<file path="config.mk">
export PLATFORM = ihp-sg13g2
export DESIGN_NAME = local_packet_injector
export DESIGN_NICKNAME = d
export VERILOG_FILES = /design/src/rtl/local_packet_injector.sv
export SDC_FILE = /design/constraint.sdc
export NUM_CORES = 1
export LEC_CHECK = 0
export BUFFER_PORTS_ARGS = -buffer_cell sg13g2_buf_2
export CAP_MARGIN = 10
export CORE_ASPECT_RATIO = 2
export CORE_MARGIN = 20
export CORE_UTILIZATION = 61
export CTS_CLUSTER_DIAMETER = 40
export DETAILED_ROUTE_END_ITERATION = 10
export HOLD_SLACK_MARGIN = 0.03
export PLACE_DENSITY = 0.92
export REMOVE_ABC_BUFFERS = 1
export SYNTH_ARGS = -nofsm -noshare
export SYNTH_HDL_FRONTEND = slang
export SYNTH_SLANG_ARGS = --single-unit
</file>
<file path="constraint.sdc">
create_clock -name clock -period 1.9 [get_ports clock]
set_clock_uncertainty 0.05 [all_clocks]
set_input_delay 0.095 -clock clock [delete_from_list [all_inputs] [get_ports clock]]
set_output_delay 0.095 -clock clock [all_outputs]
set_load 0.05 [all_outputs]
</file>
<file path="src/rtl/local_packet_injector.sv">
// Phoenix LOCAL-port injector: a first-word-fall-through payload FIFO fed by the core,
// drained as header / size / payload flits under the router's credit flow control.
module local_packet_injector #(
    parameter int TAM_FLIT = 16,
    parameter int DEPTH    = 16
) (
    input  logic                    clock,
    input  logic                    reset,
    input  logic                    wr_en,
    input  logic [TAM_FLIT-1:0]     wr_data,
    output logic                    fifo_full,
    output logic [$clog2(DEPTH):0]  fifo_count,
    input  logic                    send_req,
    input  logic [TAM_FLIT-1:0]     send_target,
    input  logic [TAM_FLIT-1:0]     send_len,
    output logic                    send_ack,
    output logic                    send_err,
    output logic                    busy,
    output logic                    done,
    output logic                    tx,
    output logic [TAM_FLIT-1:0]     data_out,
    input  logic                    credit_i,
    output logic                    clock_tx
);

    localparam int          AW         = $clog2(DEPTH);
    localparam int          CW         = (TAM_FLIT > AW + 1) ? TAM_FLIT : AW + 1;
    localparam logic [AW:0] FULL_COUNT = (AW + 1)'(DEPTH);

    typedef enum logic [1:0] {IDLE, HEADER, SIZE, PAYLOAD} state_t;

    state_t              state, next_state;
    logic [TAM_FLIT-1:0] mem [DEPTH];
    logic [AW-1:0]       wr_ptr, rd_ptr;
    logic [AW:0]         count;
    logic [TAM_FLIT-1:0] target_q, len_q, remaining;
    logic                push, pop, xfer, accept, reject, finish, len_fits;

    assign clock_tx   = clock;
    assign fifo_count = count;
    assign fifo_full  = (count == FULL_COUNT);
    assign push       = wr_en && !fifo_full;
    assign len_fits   = (CW'(send_len) <= CW'(count));

    always_ff @(posedge clock or negedge reset) begin
        if (!reset) state <= IDLE;
        else        state <= next_state;
    end

    // NOTE: every signal gets a default before the case so no path leaves it unassigned (no latch).
    always_comb begin
        next_state = state;
        accept     = 1'b0;
        reject     = 1'b0;
        finish     = 1'b0;
        pop        = 1'b0;
        tx         = 1'b0;
        busy       = 1'b0;
        data_out   = '0;
        xfer       = (state != IDLE) && credit_i;
        case (state)
            IDLE: begin
                if (send_req) begin
                    if (len_fits) begin
                        accept     = 1'b1;
                        next_state = HEADER;
                    end else begin
                        reject = 1'b1;
                    end
                end
            end
            HEADER: begin
                tx       = 1'b1;
                busy     = 1'b1;
                data_out = target_q;
                if (xfer) next_state = SIZE;
            end
            SIZE: begin
                tx       = 1'b1;
                busy     = 1'b1;
                data_out = len_q;
                if (xfer) begin
                    if (len_q != '0) begin
                        next_state = PAYLOAD;
                    end else begin
                        next_state = IDLE;
                        finish     = 1'b1;
                    end
                end
            end
            PAYLOAD: begin
                tx       = 1'b1;
                busy     = 1'b1;
                data_out = mem[rd_ptr];
                if (xfer) begin
                    pop = 1'b1;
                    if (remaining == TAM_FLIT'(1)) begin
                        next_state = IDLE;
                        finish     = 1'b1;
                    end
                end
            end
            default: next_state = IDLE;
        endcase
    end

    // NOTE: the storage array has no reset; only pointers and count define its valid contents.
    always_ff @(posedge clock) begin
        if (push) mem[wr_ptr] <= wr_data;
    end

    always_ff @(posedge clock or negedge reset) begin
        if (!reset) begin
            wr_ptr    <= '0;
            rd_ptr    <= '0;
            count     <= '0;
            target_q  <= '0;
            len_q     <= '0;
            remaining <= '0;
            send_ack  <= 1'b0;
            send_err  <= 1'b0;
            done      <= 1'b0;
        end else begin
            if (push) wr_ptr <= wr_ptr + 1'b1;
            if (pop)  rd_ptr <= rd_ptr + 1'b1;
            case ({push, pop})
                2'b10:   count <= count + 1'b1;
                2'b01:   count <= count - 1'b1;
                default: ;
            endcase
            // Packet length is frozen at acceptance; later core writes never extend it.
            if (accept) begin
                target_q  <= send_target;
                len_q     <= send_len;
                remaining <= send_len;
            end else if (pop) begin
                remaining <= remaining - 1'b1;
            end
            send_ack <= accept;
            send_err <= reject;
            done     <= finish;
        end
    end

endmodule
</file>
<file path="ihp-sg13g2_excerpts/config.mk">
# Some lines of ihp-sg13g2/config.mk
# The design's config.mk overrides what is set with ?=.
export DONT_USE_CELLS += \
sg13g2_lgcp_1 \
sg13g2_sighold \
sg13g2_slgcp_1 \
sg13g2_dfrbp_2
export CORE_MARGIN ?= 17.5
export PLACE_DENSITY ?= 0.65
export MIN_ROUTING_LAYER    ?= Metal2
export MAX_ROUTING_LAYER    ?= Metal5
</file>
<file path="ihp-sg13g2_excerpts/tech.lef">
# Some lines of ihp-sg13g2/lef/sg13g2_tech.lef
LAYER Metal1
  TYPE ROUTING ;
  DIRECTION HORIZONTAL ;
  PITCH 0.42 ;
  WIDTH 0.16 ;
END Metal1
LAYER Metal2
  TYPE ROUTING ;
  DIRECTION VERTICAL ;
  PITCH 0.48 ;
  WIDTH 0.20 ;
END Metal2
LAYER Metal3
  TYPE ROUTING ;
  DIRECTION HORIZONTAL ;
  PITCH 0.42 ;
  WIDTH 0.20 ;
END Metal3
LAYER Metal4
  TYPE ROUTING ;
  DIRECTION VERTICAL ;
  PITCH 0.48 ;
  WIDTH 0.20 ;
END Metal4
LAYER Metal5
  TYPE ROUTING ;
  DIRECTION HORIZONTAL ;
  PITCH 0.42 ;
  WIDTH 0.20 ;
END Metal5
# Some lines of ihp-sg13g2/lef/sg13g2_stdcell.lef
SITE CoreSite
  CLASS CORE ;
  SIZE 0.48 BY 3.78 ;
END CoreSite
</file>
<file path="ihp-sg13g2_excerpts/setRC.tcl">
# Some lines of ihp-sg13g2/setRC.tcl
# kohm/um and pF/um, for estimates until the routed wires are extracted.
set_layer_rc -layer Metal2 -resistance 2.53519E-03 -capacitance 1.69121E-04
set_layer_rc -layer Metal3 -resistance 1.54329E-03 -capacitance 1.82832E-04
set_layer_rc -layer Metal4 -resistance 6.31424E-04 -capacitance 1.66454E-04
set_layer_rc -layer Metal5 -resistance 6.84051E-04 -capacitance 8.57431E-05
set_wire_rc -signal -resistance 2.07259E-03 -capacitance 1.73072E-04
set_wire_rc -clock -resistance 2.48603E-03 -capacitance 1.44812E-04
</file>
<file path="ihp-sg13g2_excerpts/cells.lib">
/* Parts of the Liberty data used for synthesis and timing (excerpt, values as in the source). It
   holds, for a selection of cell families, the type with the most instances after synthesis.
   Everything else is left out. */
/* ihp-sg13g2/lib/sg13g2_stdcell_typ_1p20V_25C.lib */
library (sg13g2_stdcell_typ_1p20V_25C) {
  delay_model : table_lookup;
  capacitive_load_unit (1,pf);
  leakage_power_unit : "1pW";
  time_unit : "1ns";
  voltage_unit : "1V";
  nom_temperature : 25;
  nom_voltage : 1.2;
  operating_conditions (sg13g2_stdcell_typ_1p20V_25C) {
    process : 1;
    temperature : 25;
    voltage : 1.2;
  }
  cell (sg13g2_buf_1) {
    area : 7.2576;
    cell_leakage_power : 110.317;
    pin (X) {
      direction : "output";
      function : "A";
    }
    pin (A) {
      direction : "input";
      capacitance : 0.00226339;
      rise_capacitance : 0.00229273;
      fall_capacitance : 0.00223405;
    }
  }
  cell (sg13g2_dfrbpq_1) {
    area : 48.9888;
    cell_leakage_power : 510.516;
    pin (Q) {
      direction : "output";
      function : "IQ";
    }
    pin (CLK) {
      direction : "input";
      capacitance : 0.00276968;
      rise_capacitance : 0.00296935;
      fall_capacitance : 0.00253673;
    }
    pin (D) {
      direction : "input";
      capacitance : 0.00141962;
      rise_capacitance : 0.00140953;
      fall_capacitance : 0.00142972;
    }
    pin (RESET_B) {
      direction : "input";
      capacitance : 0.00508666;
      rise_capacitance : 0.00509659;
      fall_capacitance : 0.00507838;
    }
    ff (IQ,IQN) {
      clear : "RESET_B'";
      clocked_on : "CLK";
      next_state : "D";
    }
  }
  cell (sg13g2_mux2_1) {
    area : 18.144;
    cell_leakage_power : 246.339;
    pin (X) {
      direction : "output";
      function : "(!S*A0)+(S*A1)";
    }
    pin (A0) {
      direction : "input";
      capacitance : 0.00278055;
      rise_capacitance : 0.00282301;
      fall_capacitance : 0.00273808;
    }
    pin (A1) {
      direction : "input";
      capacitance : 0.00288461;
      rise_capacitance : 0.0029269;
      fall_capacitance : 0.00284232;
    }
    pin (S) {
      direction : "input";
      capacitance : 0.00505031;
      rise_capacitance : 0.00509659;
      fall_capacitance : 0.00500403;
    }
  }
  cell (sg13g2_nor2b_1) {
    area : 9.072;
    cell_leakage_power : 130.258;
    pin (Y) {
      direction : "output";
      function : "!(A+!B_N)";
    }
    pin (A) {
      direction : "input";
      capacitance : 0.00292348;
      rise_capacitance : 0.00299738;
      fall_capacitance : 0.00284958;
    }
    pin (B_N) {
      direction : "input";
      capacitance : 0.00226593;
      rise_capacitance : 0.00229613;
      fall_capacitance : 0.00223574;
    }
  }
}
</file>
# ---- Word-level counts from Yosys, hierarchy flattened
# Memories as Yosys holds them, arrays and structs flattened.
# Index checks and enable logic that the tools add are counted.
dict set report op_classes {
  muxes 28
  reduce_logical 10
  order_cmp 1
  n_addsub 5
  eq_ne 13
}
# cell count
set ops {}
lappend ops {{16-bit one-hot mux with 3 select lines} 1}
lappend ops {{16-bit 2-to-1 mux} 2}
lappend ops {{16-bit by 1-bit == test with 1-bit output (second input constant)} 1}
lappend ops {{16-bit by 5-bit <= comparator with 1-bit output} 1}
lappend ops {{16-bit nonzero test} 1}
lappend ops {{16-bit by 1-bit subtractor with 16-bit output (second input constant)} 1}
lappend ops {{1-bit 2-to-1 mux} 15}
lappend ops {{2-bit 2-to-1 mux} 7}
lappend ops {{2-bit inequality test (second input constant)} 6}
lappend ops {{5-bit one-hot mux with 2 select lines} 1}
lappend ops {{4-bit by 1-bit adder with 4-bit output (second input constant)} 2}
lappend ops {{2-bit one-hot mux with 4 select lines} 1}
lappend ops {{2-bit == test (second input constant)} 3}
lappend ops {{6-bit AND reduction} 1}
lappend ops {{2-bit nonzero test} 3}
lappend ops {{5-bit by 1-bit adder with 5-bit output (second input constant)} 1}
lappend ops {{5-bit == test (second input constant)} 1}
lappend ops {{5-bit by 1-bit subtractor with 5-bit output (second input constant)} 1}
lappend ops {{2-bit by 1-bit == test with 1-bit output (second input constant)} 2}
lappend ops {{3-bit OR reduction} 1}
lappend ops {{1-bit logical AND} 2}
lappend ops {{2-bit logical NOT} 1}
lappend ops {{1-bit one-hot mux with 2 select lines} 1}
lappend ops {{1-bit logical NOT} 1}
dict set report word_totals {
  in_bits 53
  n_memories 1
  output_inout_bits 28
  ram_bits 256
  elab_cells 68
  register_bits 66
}
# memory words width read_ports rd_ports_with_merged_regs write_ports line_no
set mem_list {}
lappend mem_list {mem 16 16 1 0 1 33} ;# logic [TAM_FLIT-1:0] mem [DEPTH];

# ---- Longest topological paths before layout
dict set report logic_depth {
  word_depth 6
  mapped_depth 9
  depth_no_buf 5
}

# ---- The excerpt's cells in the synthesized netlist
# lib_cell count area_um2
set synth_cell_usage {}
lappend synth_cell_usage {dfrbpq_1 322 15774.4}
lappend synth_cell_usage {mux2_1 296 5370.6}
lappend synth_cell_usage {buf_1 54 391.9}
lappend synth_cell_usage {nor2b_1 35 317.5}
lappend synth_cell_usage {{types not in the excerpt (31)} 361 5696.7}
lappend synth_cell_usage {total 1068 27551.1}

==> flow_summary.json <==
{
  "grt_start_max_net_pins": 9,
  "hpwl_um": 38820,
  "wl_per_cell_um": 41.72,
  "antenna_found_initial": 0,
  "synth_area_per_cell_um2": 25.80,
  "layout.nets": 1589,
  "area_growth_pct": 21.71,
  "vias_per_cell": 7.186,
  "fin_crit_sh_pct": 95.52,
  "wl_metal3_um": 22470,
  "ys.flop_type": "dfrbpq_1",
  "yosysMostFrequentCell": "dfrbpq_1",
  "dr.pass1.iters": 5,
  "rows": 78,
  "clockBufferDepth": 3,
  "die_y_um": 340.6,
  "taps": 0,
  "numCtsBuffers": 51,
  "metal2_length_um": 34860,
  "gp_congestion": 0.5206,
  "antenna_cells": 0,
  "overflow": 0,
  "cts-root-buf": "buf_16",
  "grt_usage_pct": 13.10,
  "worstSetupPathType": "flop to output pin",
  "num_io_pins": 81,
  "place_inst": 1443,
  "max-slew-margin-rel_pct": 81.90,
  "ys_ff_latch": 322,
  "startpoint": "rd_ptr[0]",
  "cts_htree_levels": 3,
  "p_per_area_mw_per_mm2": 867.1,
  "worst-slew-pin-transition_ns": 0.4538,
  "ys_seq_area_share_pct": 57.25,
  "netlist_top_cells_count": "dfrbpq_1 (322), mux2_1 (296), mux4_1 (64)",
  "portBuffers": 80,
  "wl_um": 64500,
  "yosysWarnings": 1,
  "period_minus_slack_ns": 1.815,
  "drtIter0Drc": 1193,
  "outcome": "completed",
  "p_leak_nw": 983.6,
  "max_freq_mhz": 551.0,
  "die-area_mm2": 0.06480,
  "setup_violations": 0,
  "netlist.area_leader.share_pct": 57.25,
  "hold_ws_ns": 0.1078,
  "grt_pass1_vias": 10940,
  "slowest_delay_ns": 0.27,
  "die_x_um": 190.3,
  "maxCapViolCount": 0,
  "crit_required_ns": 1.75,
  "synth_cells": 1068,
  "drive_gt1_share_pct": 12.87,
  "critical-path-slowest-cell": "mux4_1",
  "cp_num_cells": 8,
  "crit_end": "data_out[15]",
  "path_clk_slew_ns": 0.03,
  "worstReg2RegEnd": "mem[2][2]",
  "layout.cells.non_filler": 1546,
  "rrSetupSlack_ns": 0.13,
  "critPathArrivalTime_ns": 1.67,
  "initial_core_util_pct": 62.40,
  "route.metal4.wl_um": 7046,
  "worstSkewPairLatency_ns": 0.28,
  "synth_largest_area_cell": "dfrbpq_1",
  "coreArea_mm2": 0.04416,
  "postRouteAntennaNets": 0,
  "hp-start": "send_len[5]",
  "reg2reg_from": "fifo_count[0]",
  "path_buf_inv": 5,
  "num_vias": 11110,
  "synth_cell_types": 35,
  "drv_fanout": 0,
  "tritoncts": "built",
  "hold_violations": 0,
  "drc_errors": 0,
  "rsz0062_at_grt": "no",
  "worst_setup_path_start_kind": "flop",
  "cp_max_fo": 7,
  "synthTopCellsByArea": "dfrbpq_1 (57%), mux2_1 (19%), mux4_1 (8.9%), buf_1 (1.4%), buf_8 (1.3%)",
  "reg2regPathDepth": 8,
  "peakVddDrop_uv": 9350,
  "end_kind": "output pin",
  "slew_violations": 0,
  "hold_path.class": "input port to flop",
  "synth.cell_area_mm2": 0.02755,
  "crit_family": "buffers and inverters",
  "grt_first_pass_wirelength_um": 93490,
  "worstPathCellList": "buf_4 > buf_8 > buf_8 > buf_4 > mux4_1 > mux2_1 > a21o_1 > buf_2"
}
## registers in the layout, summed over array words and instances (netlist names)
signal / count
mem: 256
remaining: 16
send_ack: 1
target_q: 16
wr_ptr: 4
len_q: 16
send_err: 1
state: 2
rd_ptr: 4
done: 1
fifo_count: 5
## stage by stage
stage	power (mW)	setup TNS, ns	setup WS [ns]	util [%]	area, um^2
CTS	28.48	-0.001718	-0.001718	75.53	33350
global placement	21.25	0	0.2616	68.29	30150
global route	29.83	0	0.004695	75.94	33530
finish	29.07	0	0.08519	75.94	33530
detailed placement	21.57	0	0.1406	68.29	30150
floorplan	19.91	-46.19	-1.307	-	28150
## routing by layer
layer	vias to the layer above	part of all wire [%]	global-route usage, %
Metal4	15	11	2.663
Metal2	5488	54	36.75
Metal1	4886	-	-
Metal3	721	35	15.64
Metal5	-	0.21	0
## final cells by class
type / count / area [um^2]
inverter: 17 / 94.35
multi-input combinational: 620 / 10450
clock buffer: 59 / 2618
sequential: 322 / 15780
timing repair buffer: 267 / 2698
tie: 256 / 1858
clock inverter: 5 / 36.29
fill: 1443 / 10620
## worst min-delay path, delay by kind of cell
family / cells / cell delay [ns]
AO/OA/AOI/OAI: 1 / 0.06
buffers and inverters: 2 / 0.09
AND/OR/NAND/NOR: 2 / 0.12
## cell usage in the layout (no fill, tap or decap), types with 16 or more instances in the layout
| cell | count |
|---|---|
| a21oi_1 | 20 |
| buf_1 | 112 |
| buf_16 | 57 |
| buf_2 | 97 |
| buf_4 | 16 |
| dfrbpq_1 | 321 |
| dlygate4sd3_1 | 32 |
| inv_1 | 18 |
| mux2_1 | 296 |
| mux4_1 | 64 |
| nand2_1 | 16 |
| nor2_1 | 25 |
| nor2b_1 | 35 |
| o21ai_1 | 29 |
| tiehi | 256 |
| xnor2_1 | 19 |
## repair_timing
item                                    4_1_cts  5_1_grt
endpoints found under the hold margin        51        0
setup buffers                                 0        8
endpoints found under the setup margin        9       91
gates resized for setup                       7       21
hold buffers                                 32        0
pin swaps                                     0        3
## how the worst min path moves through the flow
stage	end	slack (ns)	cells past startpoint
2_1_floorplan	clock_tx	0.05	0
3_3_place_gp	clock_tx	0.17	1
3_5_place_dp	clock_tx	0.17	1
4_1_cts	send_ack	0.07	5
5_1_grt	send_err	0.07	5
6_report	send_err	0.11	5
## cells by family after synthesis
| family | synth area share (%) |
|---|---|
| buffers and inverters | 4.873 |
| muxes | 28.34 |
| other | 0.02634 |
| xor gates and xnor gates | 1.159 |
| AOI/OAI and AO/OA | 3.258 |
| DFF | 57.25 |
| and+or+nand+nor | 5.084 |
## power breakdown
group          switching [mW]  internal, mW
Clock                    2.23          4.42
Combinational            3.53          4.34
Sequential               1.44          13.1
(Power assumes the default switching activity.)
